==> config.mk <==
export PLATFORM = asap7
export DESIGN_NAME = hazard_ctrl_flat
export DESIGN_NICKNAME = d
export VERILOG_FILES = /design/src/rtl/hazard_ctrl_if.sv /design/src/rtl/hazard_ctrl.sv /design/src/flat_wrapper.sv
export SDC_FILE = /design/constraint.sdc
export NUM_CORES = 1
export LEC_CHECK = 0
export BUFFER_PORTS_ARGS = -buffer_cell BUFx2_ASAP7_75t_R
export CORE_MARGIN = 2.5
export CORE_UTILIZATION = 49
export CORNER = WC
export DETAILED_ROUTE_END_ITERATION = 8
export GPL_TIMING_DRIVEN = 0
export PLACE_DENSITY = 0.75
export SYNTH_ARGS = -nofsm -noshare
export SYNTH_HDL_FRONTEND = slang
export SYNTH_SLANG_ARGS = --single-unit
==> constraint.sdc <==
# times in ps, capacitances in fF
create_clock -name i_clk -period 950 [get_ports i_clk]
set_clock_uncertainty 5 [all_clocks]
set_input_delay 95 -clock i_clk [delete_from_list [all_inputs] [get_ports i_clk]]
set_output_delay 95 -clock i_clk [all_outputs]
set_load 10 [all_outputs]
==> src/rtl/hazard_ctrl_if.sv <==
// rtl/hazard_ctrl_if.sv - pipeline <-> hazard controller signal bundle
// Purpose: groups the stage addresses/enables the controller observes and the
//   stall/flush/forward controls and event counters it produces.
// Modports: slave  - the hazard controller (observes pipeline, drives controls)
//           master - the pipeline side (drives pipeline state, observes controls)
interface hazard_ctrl_if #(
  parameter int CNT_W = 32
);
  logic [4:0]       rs1_addr_D;
  logic [4:0]       rs2_addr_D;
  logic [4:0]       rs1_addr_E;
  logic [4:0]       rs2_addr_E;
  logic [4:0]       rd_addr_E;
  logic             rd_wren_E;
  logic [1:0]       wb_sel_E;
  logic [4:0]       rd_addr_M;
  logic             rd_wren_M;
  logic [4:0]       rd_addr_W;
  logic             rd_wren_W;
  logic             mispred_E;
  logic             mem_busy_M;
  logic             StallF;
  logic             StallD;
  logic             FlushD;
  logic             FlushE;
  logic             StallE;
  logic             StallM;
  logic [1:0]       ForwardAE;
  logic [1:0]       ForwardBE;
  logic [CNT_W-1:0] stall_cnt;
  logic [CNT_W-1:0] flush_cnt;

  modport slave (
    input  rs1_addr_D, rs2_addr_D, rs1_addr_E, rs2_addr_E,
    input  rd_addr_E, rd_wren_E, wb_sel_E,
    input  rd_addr_M, rd_wren_M, rd_addr_W, rd_wren_W,
    input  mispred_E, mem_busy_M,
    output StallF, StallD, FlushD, FlushE, StallE, StallM,
    output ForwardAE, ForwardBE, stall_cnt, flush_cnt
  );

  modport master (
    output rs1_addr_D, rs2_addr_D, rs1_addr_E, rs2_addr_E,
    output rd_addr_E, rd_wren_E, wb_sel_E,
    output rd_addr_M, rd_wren_M, rd_addr_W, rd_wren_W,
    output mispred_E, mem_busy_M,
    input  StallF, StallD, FlushD, FlushE, StallE, StallM,
    input  ForwardAE, ForwardBE, stall_cnt, flush_cnt
  );
endinterface

==> src/rtl/hazard_ctrl.sv <==
// rtl/hazard_ctrl.sv - 5-stage pipeline hazard and sequencing controller
// Purpose: load-use bubbles, mispredict redirect flushes, data-memory wait
//   stalls, E-stage operand forwarding, saturating stall/flush event counters.
// Ports: i_clk - rising-edge clock
//        i_rst - synchronous active-high reset
//        hz    - hazard_ctrl_if.slave (pipeline state in, controls/counters out)
module hazard_ctrl #(
  parameter logic [1:0] LOAD_SEL     = 2'b01,
  parameter int         REDIRECT_CYC = 1,
  parameter int         CNT_W        = 32
) (
  input  logic           i_clk,
  input  logic           i_rst,
  hazard_ctrl_if.slave   hz
);

  localparam int RW = (REDIRECT_CYC > 1) ? $clog2(REDIRECT_CYC) : 1;

  typedef enum logic [1:0] {RUN, MEM_WAIT, REDIRECT} state_t;

  state_t           state_q, state_d;
  logic             pend_mis_q, pend_mis_d;
  logic [RW-1:0]    rcnt_q, rcnt_d;
  logic [CNT_W-1:0] stall_cnt_q, stall_cnt_d;
  logic [CNT_W-1:0] flush_cnt_q, flush_cnt_d;

  logic load_use;
  logic stall_all;
  logic stall_fd;
  logic flush_d;
  logic flush_e;

  // Forwarding source for one E-stage operand; the younger M result wins over W.
  function automatic logic [1:0] fwd_sel(
    input logic [4:0] rs,
    input logic       wren_m,
    input logic [4:0] rd_m,
    input logic       wren_w,
    input logic [4:0] rd_w
  );
    if (wren_m && rd_m != 5'd0 && rd_m == rs) return 2'b10;
    if (wren_w && rd_w != 5'd0 && rd_w == rs) return 2'b01;
    return 2'b00;
  endfunction

  assign load_use = hz.rd_wren_E && hz.wb_sel_E == LOAD_SEL && hz.rd_addr_E != 5'd0 &&
                    (hz.rd_addr_E == hz.rs1_addr_D || hz.rd_addr_E == hz.rs2_addr_D);

  always_comb begin
    state_d    = state_q;
    pend_mis_d = pend_mis_q;
    rcnt_d     = rcnt_q;
    stall_all  = 1'b0;
    stall_fd   = 1'b0;
    flush_d    = 1'b0;
    flush_e    = 1'b0;
    if (!i_rst) begin
      unique case (state_q)
        RUN, MEM_WAIT: begin
          if (hz.mem_busy_M) begin
            // A mispredict seen while memory holds M is replayed on release.
            // pend_mis is always 0 in RUN, so OR-ing covers both entry and hold.
            stall_all  = 1'b1;
            pend_mis_d = pend_mis_q | hz.mispred_E;
            state_d    = MEM_WAIT;
          end else if (hz.mispred_E || pend_mis_q) begin
            flush_d    = 1'b1;
            flush_e    = 1'b1;
            pend_mis_d = 1'b0;
            if (REDIRECT_CYC > 1) begin
              state_d = REDIRECT;
              rcnt_d  = RW'(REDIRECT_CYC - 1);
            end else begin
              state_d = RUN;
            end
          end else begin
            state_d = RUN;
            if (load_use) begin
              stall_fd = 1'b1;
              flush_e  = 1'b1;
            end
          end
        end
        REDIRECT: begin
          if (hz.mem_busy_M) begin
            // Memory wait freezes the redirect window; FlushD stays low.
            stall_all = 1'b1;
          end else if (hz.mispred_E) begin
            flush_d = 1'b1;
            flush_e = 1'b1;
            rcnt_d  = RW'(REDIRECT_CYC - 1);
          end else begin
            flush_d = 1'b1;
            if (rcnt_q == RW'(1)) state_d = RUN;
            else                  rcnt_d  = rcnt_q - RW'(1);
          end
        end
        default: state_d = RUN;
      endcase
    end
  end

  assign hz.StallF    = stall_all | stall_fd;
  assign hz.StallD    = stall_all | stall_fd;
  assign hz.StallE    = stall_all;
  assign hz.StallM    = stall_all;
  assign hz.FlushD    = flush_d;
  assign hz.FlushE    = flush_e;
  assign hz.ForwardAE = i_rst ? 2'b00 :
                        fwd_sel(hz.rs1_addr_E, hz.rd_wren_M, hz.rd_addr_M, hz.rd_wren_W, hz.rd_addr_W);
  assign hz.ForwardBE = i_rst ? 2'b00 :
                        fwd_sel(hz.rs2_addr_E, hz.rd_wren_M, hz.rd_addr_M, hz.rd_wren_W, hz.rd_addr_W);
  assign hz.stall_cnt = stall_cnt_q;
  assign hz.flush_cnt = flush_cnt_q;

  always_comb begin
    stall_cnt_d = stall_cnt_q;
    flush_cnt_d = flush_cnt_q;
    if (hz.StallF && stall_cnt_q != {CNT_W{1'b1}}) stall_cnt_d = stall_cnt_q + CNT_W'(1);
    if (hz.FlushE && flush_cnt_q != {CNT_W{1'b1}}) flush_cnt_d = flush_cnt_q + CNT_W'(1);
  end

  always_ff @(posedge i_clk) begin
    if (i_rst) begin
      state_q     <= RUN;
      pend_mis_q  <= 1'b0;
      rcnt_q      <= '0;
      stall_cnt_q <= '0;
      flush_cnt_q <= '0;
    end else begin
      state_q     <= state_d;
      pend_mis_q  <= pend_mis_d;
      rcnt_q      <= rcnt_d;
      stall_cnt_q <= stall_cnt_d;
      flush_cnt_q <= flush_cnt_d;
    end
  end

endmodule

==> src/flat_wrapper.sv <==
// flat-port wrapper written by rule: the top's interface ports become plain ports
module hazard_ctrl_flat 
#(
  parameter logic [1:0] LOAD_SEL     = 2'b01,
  parameter int         REDIRECT_CYC = 1,
  parameter int         CNT_W        = 32
)
  (i_clk, i_rst, hz_rs1_addr_D, hz_rs2_addr_D, hz_rs1_addr_E, hz_rs2_addr_E, hz_rd_addr_E, hz_rd_wren_E, hz_wb_sel_E, hz_rd_addr_M, hz_rd_wren_M, hz_rd_addr_W, hz_rd_wren_W, hz_mispred_E, hz_mem_busy_M, hz_StallF, hz_StallD, hz_FlushD, hz_FlushE, hz_StallE, hz_StallM, hz_ForwardAE, hz_ForwardBE, hz_stall_cnt, hz_flush_cnt);
  hazard_ctrl_if #(.CNT_W(CNT_W)) hz_i ();
  input  logic i_clk;
  input  logic i_rst;
  input wire logic [$bits(hz_i.rs1_addr_D)-1:0] hz_rs1_addr_D;
  input wire logic [$bits(hz_i.rs2_addr_D)-1:0] hz_rs2_addr_D;
  input wire logic [$bits(hz_i.rs1_addr_E)-1:0] hz_rs1_addr_E;
  input wire logic [$bits(hz_i.rs2_addr_E)-1:0] hz_rs2_addr_E;
  input wire logic [$bits(hz_i.rd_addr_E)-1:0] hz_rd_addr_E;
  input wire logic [$bits(hz_i.rd_wren_E)-1:0] hz_rd_wren_E;
  input wire logic [$bits(hz_i.wb_sel_E)-1:0] hz_wb_sel_E;
  input wire logic [$bits(hz_i.rd_addr_M)-1:0] hz_rd_addr_M;
  input wire logic [$bits(hz_i.rd_wren_M)-1:0] hz_rd_wren_M;
  input wire logic [$bits(hz_i.rd_addr_W)-1:0] hz_rd_addr_W;
  input wire logic [$bits(hz_i.rd_wren_W)-1:0] hz_rd_wren_W;
  input wire logic [$bits(hz_i.mispred_E)-1:0] hz_mispred_E;
  input wire logic [$bits(hz_i.mem_busy_M)-1:0] hz_mem_busy_M;
  output wire logic [$bits(hz_i.StallF)-1:0] hz_StallF;
  output wire logic [$bits(hz_i.StallD)-1:0] hz_StallD;
  output wire logic [$bits(hz_i.FlushD)-1:0] hz_FlushD;
  output wire logic [$bits(hz_i.FlushE)-1:0] hz_FlushE;
  output wire logic [$bits(hz_i.StallE)-1:0] hz_StallE;
  output wire logic [$bits(hz_i.StallM)-1:0] hz_StallM;
  output wire logic [$bits(hz_i.ForwardAE)-1:0] hz_ForwardAE;
  output wire logic [$bits(hz_i.ForwardBE)-1:0] hz_ForwardBE;
  output wire logic [$bits(hz_i.stall_cnt)-1:0] hz_stall_cnt;
  output wire logic [$bits(hz_i.flush_cnt)-1:0] hz_flush_cnt;
  assign hz_i.rs1_addr_D = hz_rs1_addr_D;
  assign hz_i.rs2_addr_D = hz_rs2_addr_D;
  assign hz_i.rs1_addr_E = hz_rs1_addr_E;
  assign hz_i.rs2_addr_E = hz_rs2_addr_E;
  assign hz_i.rd_addr_E = hz_rd_addr_E;
  assign hz_i.rd_wren_E = hz_rd_wren_E;
  assign hz_i.wb_sel_E = hz_wb_sel_E;
  assign hz_i.rd_addr_M = hz_rd_addr_M;
  assign hz_i.rd_wren_M = hz_rd_wren_M;
  assign hz_i.rd_addr_W = hz_rd_addr_W;
  assign hz_i.rd_wren_W = hz_rd_wren_W;
  assign hz_i.mispred_E = hz_mispred_E;
  assign hz_i.mem_busy_M = hz_mem_busy_M;
  assign hz_StallF = hz_i.StallF;
  assign hz_StallD = hz_i.StallD;
  assign hz_FlushD = hz_i.FlushD;
  assign hz_FlushE = hz_i.FlushE;
  assign hz_StallE = hz_i.StallE;
  assign hz_StallM = hz_i.StallM;
  assign hz_ForwardAE = hz_i.ForwardAE;
  assign hz_ForwardBE = hz_i.ForwardBE;
  assign hz_stall_cnt = hz_i.stall_cnt;
  assign hz_flush_cnt = hz_i.flush_cnt;
  hazard_ctrl #(.LOAD_SEL(LOAD_SEL), .REDIRECT_CYC(REDIRECT_CYC), .CNT_W(CNT_W)) u_core (.i_clk(i_clk), .i_rst(i_rst), .hz(hz_i));
endmodule
==> asap7_excerpts/config.mk <==
# Some lines of asap7/config.mk
# A value set with ?= is a default, which the design's own settings replace.
export DONT_USE_CELLS          = *x1p*_ASAP7* *xp*_ASAP7*
export DONT_USE_CELLS          += SDF* ICG*
export MIN_ROUTING_LAYER       ?= M2
export MIN_CLK_ROUTING_LAYER   ?= M4
export MAX_ROUTING_LAYER       ?= M7
==> asap7_excerpts/tech.lef <==
# Some lines of asap7/lef/asap7_tech_1x_201209.lef
LAYER M1
  TYPE ROUTING ;
  DIRECTION VERTICAL ;
  PITCH 0.036 ;
  WIDTH 0.018 ;
END M1
LAYER M2
  TYPE ROUTING ;
  DIRECTION HORIZONTAL ;
  WIDTH 0.018 ;
  PITCH 0.045 0.036 ;
END M2
LAYER M3
  TYPE ROUTING ;
  DIRECTION VERTICAL ;
  PITCH 0.036 ;
  WIDTH 0.018 ;
END M3
LAYER M4
  TYPE ROUTING ;
  DIRECTION HORIZONTAL ;
  PITCH 0.048 ;
  WIDTH 0.024 ;
END M4
LAYER M5
  TYPE ROUTING ;
  DIRECTION VERTICAL ;
  PITCH 0.048 ;
  WIDTH 0.024 ;
END M5
LAYER M6
  TYPE ROUTING ;
  DIRECTION HORIZONTAL ;
  PITCH 0.064 ;
  WIDTH 0.032 ;
END M6
LAYER M7
  TYPE ROUTING ;
  DIRECTION VERTICAL ;
  PITCH 0.064 ;
  WIDTH 0.032 ;
  TYPE ROUTING ;
  DIRECTION VERTICAL ;
END M7
# Some lines of asap7/lef/asap7sc7p5t_28_R_1x_220121a.lef
SITE asap7sc7p5t
  CLASS CORE ;
  SIZE 0.054 BY 0.270 ;
END asap7sc7p5t
==> asap7_excerpts/setRC.tcl <==
# Some lines of asap7/setRC.tcl
# kohm/um and fF/um, for estimates until the routed wires are extracted.
set_layer_rc -layer M2 -resistance 4.62311E-02 -capacitance 1.84542E-01
set_layer_rc -layer M3 -resistance 3.63251E-02 -capacitance 1.53955E-01
set_layer_rc -layer M4 -resistance 2.03083E-02 -capacitance 1.89434E-01
set_layer_rc -layer M5 -resistance 1.93005E-02 -capacitance 1.71593E-01
set_layer_rc -layer M6 -resistance 1.18619E-02 -capacitance 1.76146E-01
set_layer_rc -layer M7 -resistance 1.25311E-02 -capacitance 1.47030E-01
set_wire_rc -signal -resistance 3.23151E-02 -capacitance 1.73323E-01
set_wire_rc -clock -resistance 5.13971E-02 -capacitance 1.44549E-01
==> asap7_excerpts/cells.lib <==
/* Parts of the Liberty data used for synthesis and timing (excerpt, values as in the source). It
   holds, for a selection of cell families, the type with the most total area after synthesis. It
   also covers part of the worst setup path after layout. Some of that path's arcs have their delay
   table, in full. Where several tables fit an arc's edges, the slowest sets its delay; tables that
   set no delay on this path are left out. The other tables are samples, cut to their first index
   points. Units and nominal conditions, the same in each file, are given once. Everything else is
   left out. */
/* asap7/lib/NLDM/asap7sc7p5t_INVBUF_RVT_SS_nldm_220122.lib.gz */
library (asap7sc7p5t_INVBUF_RVT_SS_nldm_211120) {
  delay_model : table_lookup;
  capacitive_load_unit (1,ff);
  leakage_power_unit : "1pW";
  time_unit : "1ps";
  voltage_unit : "1V";
  nom_temperature : 100;
  nom_voltage : 0.63;
  operating_conditions (PVT_0P63V_100C) {
    process : 1;
    temperature : 100;
    voltage : 0.63;
  }
  lu_table_template (delay_template_7x7_x1) {
    variable_1 : input_net_transition;
    variable_2 : total_output_net_capacitance;
  }
  cell (BUFx3_ASAP7_75t_R) {
    area : 0.08748;
    pin (Y) {
      direction : output;
      function : "A";
      timing () {
        related_pin : "A";
        timing_sense : positive_unate;
        timing_type : combinational;
        cell_rise (delay_template_7x7_x1) {
          index_1 ("5, 10, 20, 40, 80, 160, 320");
          index_2 ("1.44, 2.88, 5.76, 11.52, 23.04, 46.08, 92.16");
          values ( \
            "21.6123, 25.3873, 32.0785, 44.7256, 69.5331, 118.873, 217.384", \
            "23.3848, 27.1437, 33.8478, 46.5008, 71.3093, 120.657, 219.173", \
            "27.1431, 30.8771, 37.5719, 50.2205, 75.0318, 124.384, 222.905", \
            "33.8486, 37.6256, 44.2903, 56.9299, 81.7746, 131.14, 229.669", \
            "43.5504, 47.4832, 54.324, 67.0602, 91.8163, 141.166, 239.709", \
            "57.0291, 61.3566, 68.4197, 81.1013, 105.991, 155.123, 253.688", \
            "75.1665, 80.082, 87.7301, 100.672, 125.284, 174.562, 273.628" \
          );
        }
      }
    }
    pin (A) {
      direction : input;
      capacitance : 0.587707;
      rise_capacitance : 0.587656;
      fall_capacitance : 0.587707;
    }
  }
}
/* asap7/lib/NLDM/asap7sc7p5t_OA_RVT_SS_nldm_211120.lib.gz */
library (asap7sc7p5t_OA_RVT_SS_nldm_211120) {
  lu_table_template (delay_template_7x7_x1) {
    variable_1 : input_net_transition;
    variable_2 : total_output_net_capacitance;
  }
  cell (OA21x2_ASAP7_75t_R) {
    area : 0.10206;
    pin (Y) {
      direction : output;
      function : "(A1 * B) + (A2 * B)";
      timing () {
        related_pin : "B";
        timing_sense : positive_unate;
        timing_type : combinational;
        when : "(A1 * !A2)";
        cell_rise (delay_template_7x7_x1) {
          index_1 ("5, 10, 20, 40, 80, 160, 320");
          index_2 ("1.44, 2.88, 5.76, 11.52, 23.04, 46.08, 92.16");
          values ( \
            "31.3748, 37.1879, 47.3201, 66.2706, 103.404, 177.302, 324.842", \
            "32.7354, 38.5181, 48.6489, 67.6206, 104.745, 178.646, 326.18", \
            "35.238, 41.0318, 51.1656, 70.1338, 107.277, 181.18, 328.713", \
            "40.1875, 45.9779, 56.11, 75.0625, 112.223, 186.125, 333.661", \
            "48.4416, 54.4008, 64.7197, 83.7389, 120.904, 194.813, 342.381", \
            "60.4605, 66.692, 77.1917, 96.3661, 133.995, 207.638, 355.171", \
            "77.876, 84.6309, 95.6108, 115.022, 152.373, 226.569, 374.313" \
          );
        }
      }
    }
    pin (A1) {
      direction : input;
      capacitance : 0.513005;
      rise_capacitance : 0.508331;
      fall_capacitance : 0.513005;
    }
    pin (A2) {
      direction : input;
      capacitance : 0.542924;
      rise_capacitance : 0.542924;
      fall_capacitance : 0.542145;
    }
    pin (B) {
      direction : input;
      capacitance : 0.531608;
      rise_capacitance : 0.531608;
      fall_capacitance : 0.525547;
    }
  }
}
/* asap7/lib/NLDM/asap7sc7p5t_SEQ_RVT_SS_nldm_220123.lib */
library (asap7sc7p5t_SEQ_RVT_SS_nldm_220123) {
  power_lut_template (passive_power_template_7x1) {
    variable_1 : input_transition_time;
  }
  cell (DFFHQNx1_ASAP7_75t_R) {
    area : 0.2916;
    leakage_power () {
      value : 3148.24;
    }
    pin (QN) {
      direction : output;
      function : "IQN";
    }
    pin (CLK) {
      direction : input;
      capacitance : 0.446638;
      rise_capacitance : 0.446567;
      fall_capacitance : 0.446638;
      internal_power () {
        when : "(!D * !QN)";
        fall_power (passive_power_template_7x1) {
          index_1 ("5, 10");
          values ( \
            "0.451302, 0.449199" \
          );
        }
      }
    }
    pin (D) {
      direction : input;
      capacitance : 0.524726;
      rise_capacitance : 0.524726;
      fall_capacitance : 0.518657;
    }
    ff (IQN,IQNN) {
      clocked_on : "CLK";
      next_state : "!D";
    }
  }
}
/* asap7/lib/NLDM/asap7sc7p5t_SIMPLE_RVT_SS_nldm_211120.lib.gz */
library (asap7sc7p5t_SIMPLE_RVT_SS_nldm_211120) {
  lu_table_template (delay_template_7x7_x1) {
    variable_1 : input_net_transition;
    variable_2 : total_output_net_capacitance;
  }
  cell (OR4x1_ASAP7_75t_R) {
    area : 0.10206;
    leakage_power () {
      value : 1032.95;
    }
    pin (Y) {
      direction : output;
      function : "(A) + (B) + (C) + (D)";
    }
    pin (A) {
      direction : input;
      capacitance : 0.553988;
      rise_capacitance : 0.553988;
      fall_capacitance : 0.55117;
    }
    pin (B) {
      direction : input;
      capacitance : 0.50988;
      rise_capacitance : 0.503481;
      fall_capacitance : 0.50988;
    }
    pin (C) {
      direction : input;
      capacitance : 0.505853;
      rise_capacitance : 0.497947;
      fall_capacitance : 0.505853;
    }
    pin (D) {
      direction : input;
      capacitance : 0.524946;
      rise_capacitance : 0.515291;
      fall_capacitance : 0.524946;
    }
  }
  cell (OR4x2_ASAP7_75t_R) {
    area : 0.11664;
    pin (Y) {
      direction : output;
      function : "(A) + (B) + (C) + (D)";
      timing () {
        related_pin : "A";
        timing_sense : positive_unate;
        timing_type : combinational;
        cell_fall (delay_template_7x7_x1) {
          index_1 ("5, 10, 20, 40, 80, 160, 320");
          index_2 ("1.44, 2.88, 5.76, 11.52, 23.04, 46.08, 92.16");
          values ( \
            "64.0277, 71.3758, 82.7989, 101.061, 132.126, 189.505, 301.576", \
            "64.5957, 71.9289, 83.3456, 101.625, 132.75, 190.13, 302.18", \
            "66.2937, 73.6325, 85.0577, 103.321, 134.452, 191.797, 303.895", \
            "70.7894, 78.1117, 89.5411, 107.813, 138.974, 196.313, 308.399", \
            "81.7239, 89.0132, 100.281, 118.549, 149.741, 207.096, 319.169", \
            "99.0807, 106.64, 118.294, 136.991, 168.473, 225.892, 338.036", \
            "124.588, 132.577, 144.474, 163.419, 195.554, 253.277, 365.26" \
          );
        }
      }
    }
    pin (A) {
      direction : input;
      capacitance : 0.552405;
      rise_capacitance : 0.552405;
      fall_capacitance : 0.549539;
    }
    pin (B) {
      direction : input;
      capacitance : 0.507768;
      rise_capacitance : 0.502004;
      fall_capacitance : 0.507768;
    }
    pin (C) {
      direction : input;
      capacitance : 0.505396;
      rise_capacitance : 0.498599;
      fall_capacitance : 0.505396;
    }
    pin (D) {
      direction : input;
      capacitance : 0.523285;
      rise_capacitance : 0.51394;
      fall_capacitance : 0.523285;
    }
  }
  cell (XNOR2x2_ASAP7_75t_R) {
    area : 0.16038;
    leakage_power () {
      value : 3279.96;
    }
    pin (Y) {
      direction : output;
      function : "(A * B) + (!A * !B)";
    }
    pin (A) {
      direction : input;
      capacitance : 0.902191;
      rise_capacitance : 0.901377;
      fall_capacitance : 0.902191;
    }
    pin (B) {
      direction : input;
      capacitance : 0.858791;
      rise_capacitance : 0.858791;
      fall_capacitance : 0.773648;
    }
  }
}
# Word-level counts from Yosys, hierarchy flattened
# Index checks and enable logic that the tools add are counted.
[word_totals]
reg_bits = 68
latchBits = 0
ram_bits = 0
rom_bits = 0
in_bits = 44
output_inout_bits = 74
wordCells = 92
memories = 0
[classes]
add_sub_neg = 3
n_mul = 0
div_mod_pow = 0
magnitude_cmp = 0
n_eq_ne = 14
shift = 0
muxes = 44
n_bitwise = 3
reduce_logical = 23
[ops]
columns = ["operator", "n"]
rows = [
  ["32-bit by 1-bit adder with 32-bit output, second input constant", 2],
  ["32-bit != test, second input constant", 2],
  ["5-bit equality test", 6],
  ["1-bit 2-to-1 mux", 28],
  ["2-bit 2-to-1 mux", 13],
  ["5-bit nonzero test", 3],
  ["1-bit logical AND", 11],
  ["2-bit by 1-bit equality test with 1-bit output, second input constant", 2],
  ["2-bit != test, second input constant", 2],
  ["1-bit case mux with 2 select lines", 2],
  ["2-bit case mux with 2 select lines", 1],
  ["2-bit AND reduction", 2],
  ["3-bit AND reduction", 1],
  ["3-bit OR reduction", 1],
  ["2-bit equality test, second input constant", 1],
  ["2-bit logical NOT", 1],
  ["1-bit logical OR", 2],
  ["2-bit by 1-bit != test with 1-bit output, second input constant", 1],
  ["1-bit bitwise OR", 2],
  ["2-bit nonzero test", 1],
  ["2-bit OR reduction", 1],
  ["1-bit NOT", 1],
  ["1-bit subtractor, second input constant", 1],
]

# Logic depth before layout (Yosys ltp)
[logic_depth]
ltp_word = 11
mapped_depth = 9
depth_no_buf = 6

# Least setup slack after synthesis
# No wires, ideal clock.
[synth_path]
path_type = "reg2reg"
from = "reg u_core.stall_cnt_q[0], in the netlist u_core.hz.stall_cnt[0]"
to = "reg u_core.stall_cnt_q[25], in the netlist u_core.hz.stall_cnt[25]"
setup_time_ps = 29.6
arrival_ps = 517.1
required_time_ps = 915.4
path_slack_ps = 398.3
stages_incl_launch_ff = 10
path_buffers = 3
period_less_slack_ps = 551.7
cell_sequence = "DFFHQNx1 -> OR4x2 -> OR4x1 -> BUFx6f -> NOR3x1 -> OR3x1 -> BUFx3 -> BUFx3 -> OA21x2 -> OA21x2"
[synth_between]
elab_chain_cells = 2
elab_cells_between_ends = 3
classes_between = "add/sub (1); eq/ne (1); reduce/logical (1)"
[synth_rtl]
columns = ["element", "line_no", "rtl"]
rows = [
  ["from (decl)", "hazard_ctrl.sv:24", "logic [CNT_W-1:0] stall_cnt_q, stall_cnt_d;"],
  ["from (signal assigned)", "hazard_ctrl.sv:134", "stall_cnt_q <= stall_cnt_d;"],
  ["parallel branches: the longest is 2 deep, another holds 32-bit by 1-bit adder with 32-bit output", "n/a", ""],
]
# Parallel ways; which one is timed is not known.
# A chain may end at the register's enable or synchronous reset.

# Worst setup path after layout
# Ends and elaborated chain as after synthesis.

# Use of the excerpt's cells after synthesis
[synth_cells_by_type]
columns = ["cell", "n", "area_um2"]
rows = [
  ["DFFHQNx1", 65, 18.954],
  ["XNOR2x2", 24, 3.849],
  ["OR4x1", 37, 3.776],
  ["OA21x2", 10, 1.021],
  ["BUFx3", 4, 0.350],
  ["OR4x2", 1, 0.117],
  ["other types (23)", 333, 30.297],
  ["total", 474, 58.364],
]

# Worst setup path after layout, arc by arc
# Loads are pin plus wire capacitance. Wire resistance can move a delay away from a plain table lookup.
[layout_path_start]
path_type = "reg2reg"
launch_clock_arrival_ps = 89.7
[layout_path_arcs]
columns = ["cell", "arc", "edges", "wire_delay_in_ps", "in_slew_ps", "fanout", "load_fF", "arc_delay_ps"]
rows = [
  ["DFFHQNx1", "CLK->QN", "rise->fall", 0.0, 31.9, 6, 4.67, 111.6],
  ["OR4x2", "A->Y", "fall->fall", 0.3, 75.0, 6, 4.97, 95.7],
  ["OR4x1", "B->Y", "fall->fall", 0.3, 48.5, 1, 1.21, 66.1],
  ["BUFx6f", "A->Y", "fall->fall", 0.1, 28.1, 8, 6.88, 35.8],
  ["NOR3x1", "B->Y", "fall->rise", 0.8, 19.7, 2, 2.10, 29.6],
  ["OR3x1", "C->Y", "rise->rise", 0.3, 45.0, 4, 3.06, 48.6],
  ["BUFx3", "A->Y", "rise->rise", 0.2, 50.0, 10, 10.53, 56.6],
  ["BUFx3", "A->Y", "rise->rise", 1.1, 58.9, 10, 9.90, 57.5],
  ["OA21x2", "A1->Y", "rise->rise", 1.1, 55.5, 1, 0.92, 43.7],
  ["OA21x2", "B->Y", "rise->rise", 0.1, 16.7, 1, 0.57, 30.9],
]
[layout_capture]
arrival_ps = 670.3
required_time_ps = 1016.3
path_slack_ps = 346.0

==> results.yml <==
routing:
  routed_antenna_nets: 0
  routed_via_density: 6.79
  detail_route.first_pass.iterations: 4
  detail_route.wirelength_um: 1460
  detailedRoute.firstIterationViolations: 97
  dr_total_vias: 4641
  wl_per_cell_um: 2.14
  drcViolationCount: 0
placed_design:
  globalplace.congestion: 0.584
  buffer_ports.inserted: 117
  preCtsSetupSlack_ps: 355
  postPlaceCellArea_um2: 69.2
  detailedPlacementHpwl_um: 1180
worst_hold_path:
  min-delay-path-class: "primary input to register"
timing:
  max_slew.worst_pin.slew_ps: 133
  setup_repair_after_global_routing_missed_its_margin: "false"
  slew_viol_final: 0
  maximum_achievable_frequency_mhz: 1660
  fin_crit_sh: 0.636
  holdWs_ps: 72.9
  timing.final.setup_violations: 0
  setup_ws_ps: 346
  period_needed_ps: 604
  worst_slew_margin_rel: 0.584
  report.final.hold_viol_count: 0
  fin_setup_tns_ps: 0
logic_synthesis:
  syn_area_per_cell_um2: 0.123
  synthArstFlopShare: 0
  synthTopCellsByArea: "DFFHQNx1_ASAP7_75t_R 32%, XNOR2x2_ASAP7_75t_R 6.6%, OR4x1_ASAP7_75t_R 6.5%"
  synth_cells: 474
  synth_cell_types: 29
  yosysSeqAreaShare: 0.325
  post_syn_nets: 518
  synth.ff_latch_count: 65
  synth_largest_type_area_fraction: 0.325
  yosys_warnings: 1
  netlist.top_cell.by_area: "DFFHQNx1_ASAP7_75t_R"
  ys_dominant_reg_cell: "DFFHQNx1_ASAP7_75t_R"
  netlist_area_um2: 58.4
job:
  drv.max_cap_violation_count: 0
grt:
  gr-total-overflow: 0
  grt_max_degree: 11
  grt_use_total: 0.0688
  vias_in_the_first_global_route: 4487
  grt_pass1_wl_um: 2230
final_layout:
  fin_area_um2: 70.9
  final_core_utilization: 0.620
  num-nets-final: 646
  most_frequent_cells_in_the_layout: "157 x BUFx2_ASAP7_75t_R, 71 x INVx1_ASAP7_75t_R, 65 x DFFHQNx1_ASAP7_75t_R"
  final_layout_size_suffix_gt1_frac: 0.437
  most_common_cell_after_layout_fill_and_taps_aside: "BUFx2_ASAP7_75t_R"
  antenna_diode_instance_count: 0
  growth_of_design_area_from_synthesis_to_finish_pct: 21.4
  filler_cell_count: 634
pwr:
  swShare: 0.247
  p_leak_nw: 961
  power.internal_mw: 0.0964
  pwr-share-clk: 0.361
  vdd_ir_drop_max_uv: 879
  sequentialPowerShare: 0.498
  p_sw_mw: 0.0319
  powerDensity_mw_per_mm2: 1820
  share_comb_of_total_power: 0.141
cts:
  tritoncts_buffers: 9
  worst_setup_hold_path_clk_slew_ps: 32
  cts_hold_repair.buffers: 0
  worst_skew_pair.late_latency_ps: 91
  cts-root-to-sink-buffers: 2
  htree_num_levels: 3
  cts_tree: "built"
  post_cts.resized_instances: 0
  postCtsSetupBuffers: 0
  clkSinkCount: 65
  cts.root.buffer_cell: "BUFx4_ASAP7_75t_R"
die:
  boundaryPins: 118
  die_area_um2: 253
  initial_core_util: 0.511
  rows: 39
  core_um2: 114
  die_width_um: 15.9
  die_y_um: 15.9
critical_path:
  worst_setup_path_end_kind: "register"
  crit_type: "register to register"
  critPathLaunchType: "register"
  timing.critical_path.fanout_max: 10
  crit_arrival_ps: 670
  worst_ep_required_time_ps: 1016
status:
  run_status: "completed"
[power by group through the flow]
stage                     registers, mW  clock network, mW  logic, mW
after detailed placement         0.0669                  0     0.0182
after global routing             0.0643             0.0493     0.0190
after CTS                        0.0644             0.0471     0.0183
after floorplan                  0.0669                  0     0.0128
final                            0.0644             0.0467     0.0182
after global placement           0.0669                  0     0.0180
[through the flow]
| stage | instances | power [mW] |
|---|---|---|
| 6_report | 684 | 0.129 |
| 5_1_grt | 684 | 0.133 |
| 4_1_cts | 684 | 0.130 |
| 3_5_place_dp | 669 | 0.0851 |
| 3_3_place_gp | 669 | 0.0849 |
| 2_1_floorplan | 474 | 0.0796 |
[state kept, by name, summed over array words and instances, names as in the netlist]
name / cells
u_core.hz.stall_cnt: 32
u_core.hz.flush_cnt: 32
u_core.pend_mis_q: 1
[per-layer routing]
metal  track usage  routed length [µm]  vias to the layer above
M7               0                   0                        -
M6               0                   0                        0
M5          0.0163                  54                        0
M4          0.0471                 215                       58
M3           0.138                 673                      278
M2           0.134                 518                     2420
M1               -                   -                     1885
[Yosys cell counts, types with 10 or more instances]
library cell,n
AND3x1_ASAP7_75t_R,17
AO21x1_ASAP7_75t_R,16
AOI211x1_ASAP7_75t_R,11
BUFx2_ASAP7_75t_R,39
DFFHQNx1_ASAP7_75t_R,65
INVx1_ASAP7_75t_R,71
NOR2x1_ASAP7_75t_R,22
NOR3x1_ASAP7_75t_R,10
OA211x2_ASAP7_75t_R,21
OA21x2_ASAP7_75t_R,10
OAI21x1_ASAP7_75t_R,25
OR2x2_ASAP7_75t_R,14
OR3x1_ASAP7_75t_R,30
OR4x1_ASAP7_75t_R,37
OR5x1_ASAP7_75t_R,11
XNOR2x2_ASAP7_75t_R,24
XOR2x2_ASAP7_75t_R,10
[logic make-up after synthesis]
kind of cell / count (synthesis) / synth area share
AO/OA/AOI/OAI: 94 / 0.191
AND/OR/NAND/NOR: 165 / 0.278
flip-flops: 65 / 0.325
buffers and inverters: 116 / 0.113
XOR/XNOR: 34 / 0.0934
[path summary, 6_finish.rpt]
| path | cells after the start | start | to | slack, ps |
|---|---|---|---|---|
| min reg2reg | 1 | u_core.hz.flush_cnt[31] | u_core.hz.flush_cnt[31] | 79 |
| max reg2reg | 9 | u_core.hz.stall_cnt[0] | u_core.hz.stall_cnt[25] | 346 |
| max | 9 | u_core.hz.stall_cnt[0] | u_core.hz.stall_cnt[25] | 346 |
| min | 4 | hz_mispred_E | u_core.pend_mis_q | 73 |
[layout make-up]
class / count / area [µm²] / share of cell area
Multi-Input combinational cell: 293 / 32.8 / 0.463
Sequential cell: 65 / 19.0 / 0.267
Timing Repair Buffer: 117 / 8.53 / 0.120
Buffer: 45 / 3.48 / 0.0492
Inverter: 71 / 3.11 / 0.0438
Tap cell: 78 / 2.27 / 0.0321
Clock buffer: 14 / 1.63 / 0.0230
Clock inverter: 1 / 0.0729 / 0.00103
[worst max-delay path, cell delays in order (launching register included)]
cell	delay (ps)
DFFHQNx1_ASAP7_75t_R	112
OR4x2_ASAP7_75t_R	96
OR4x1_ASAP7_75t_R	66
BUFx6f_ASAP7_75t_R	36
NOR3x1_ASAP7_75t_R	30
OR3x1_ASAP7_75t_R	49
BUFx3_ASAP7_75t_R	57
BUFx3_ASAP7_75t_R	58
OA21x2_ASAP7_75t_R	44
OA21x2_ASAP7_75t_R	31
Power figures use the tool's default switching activity.
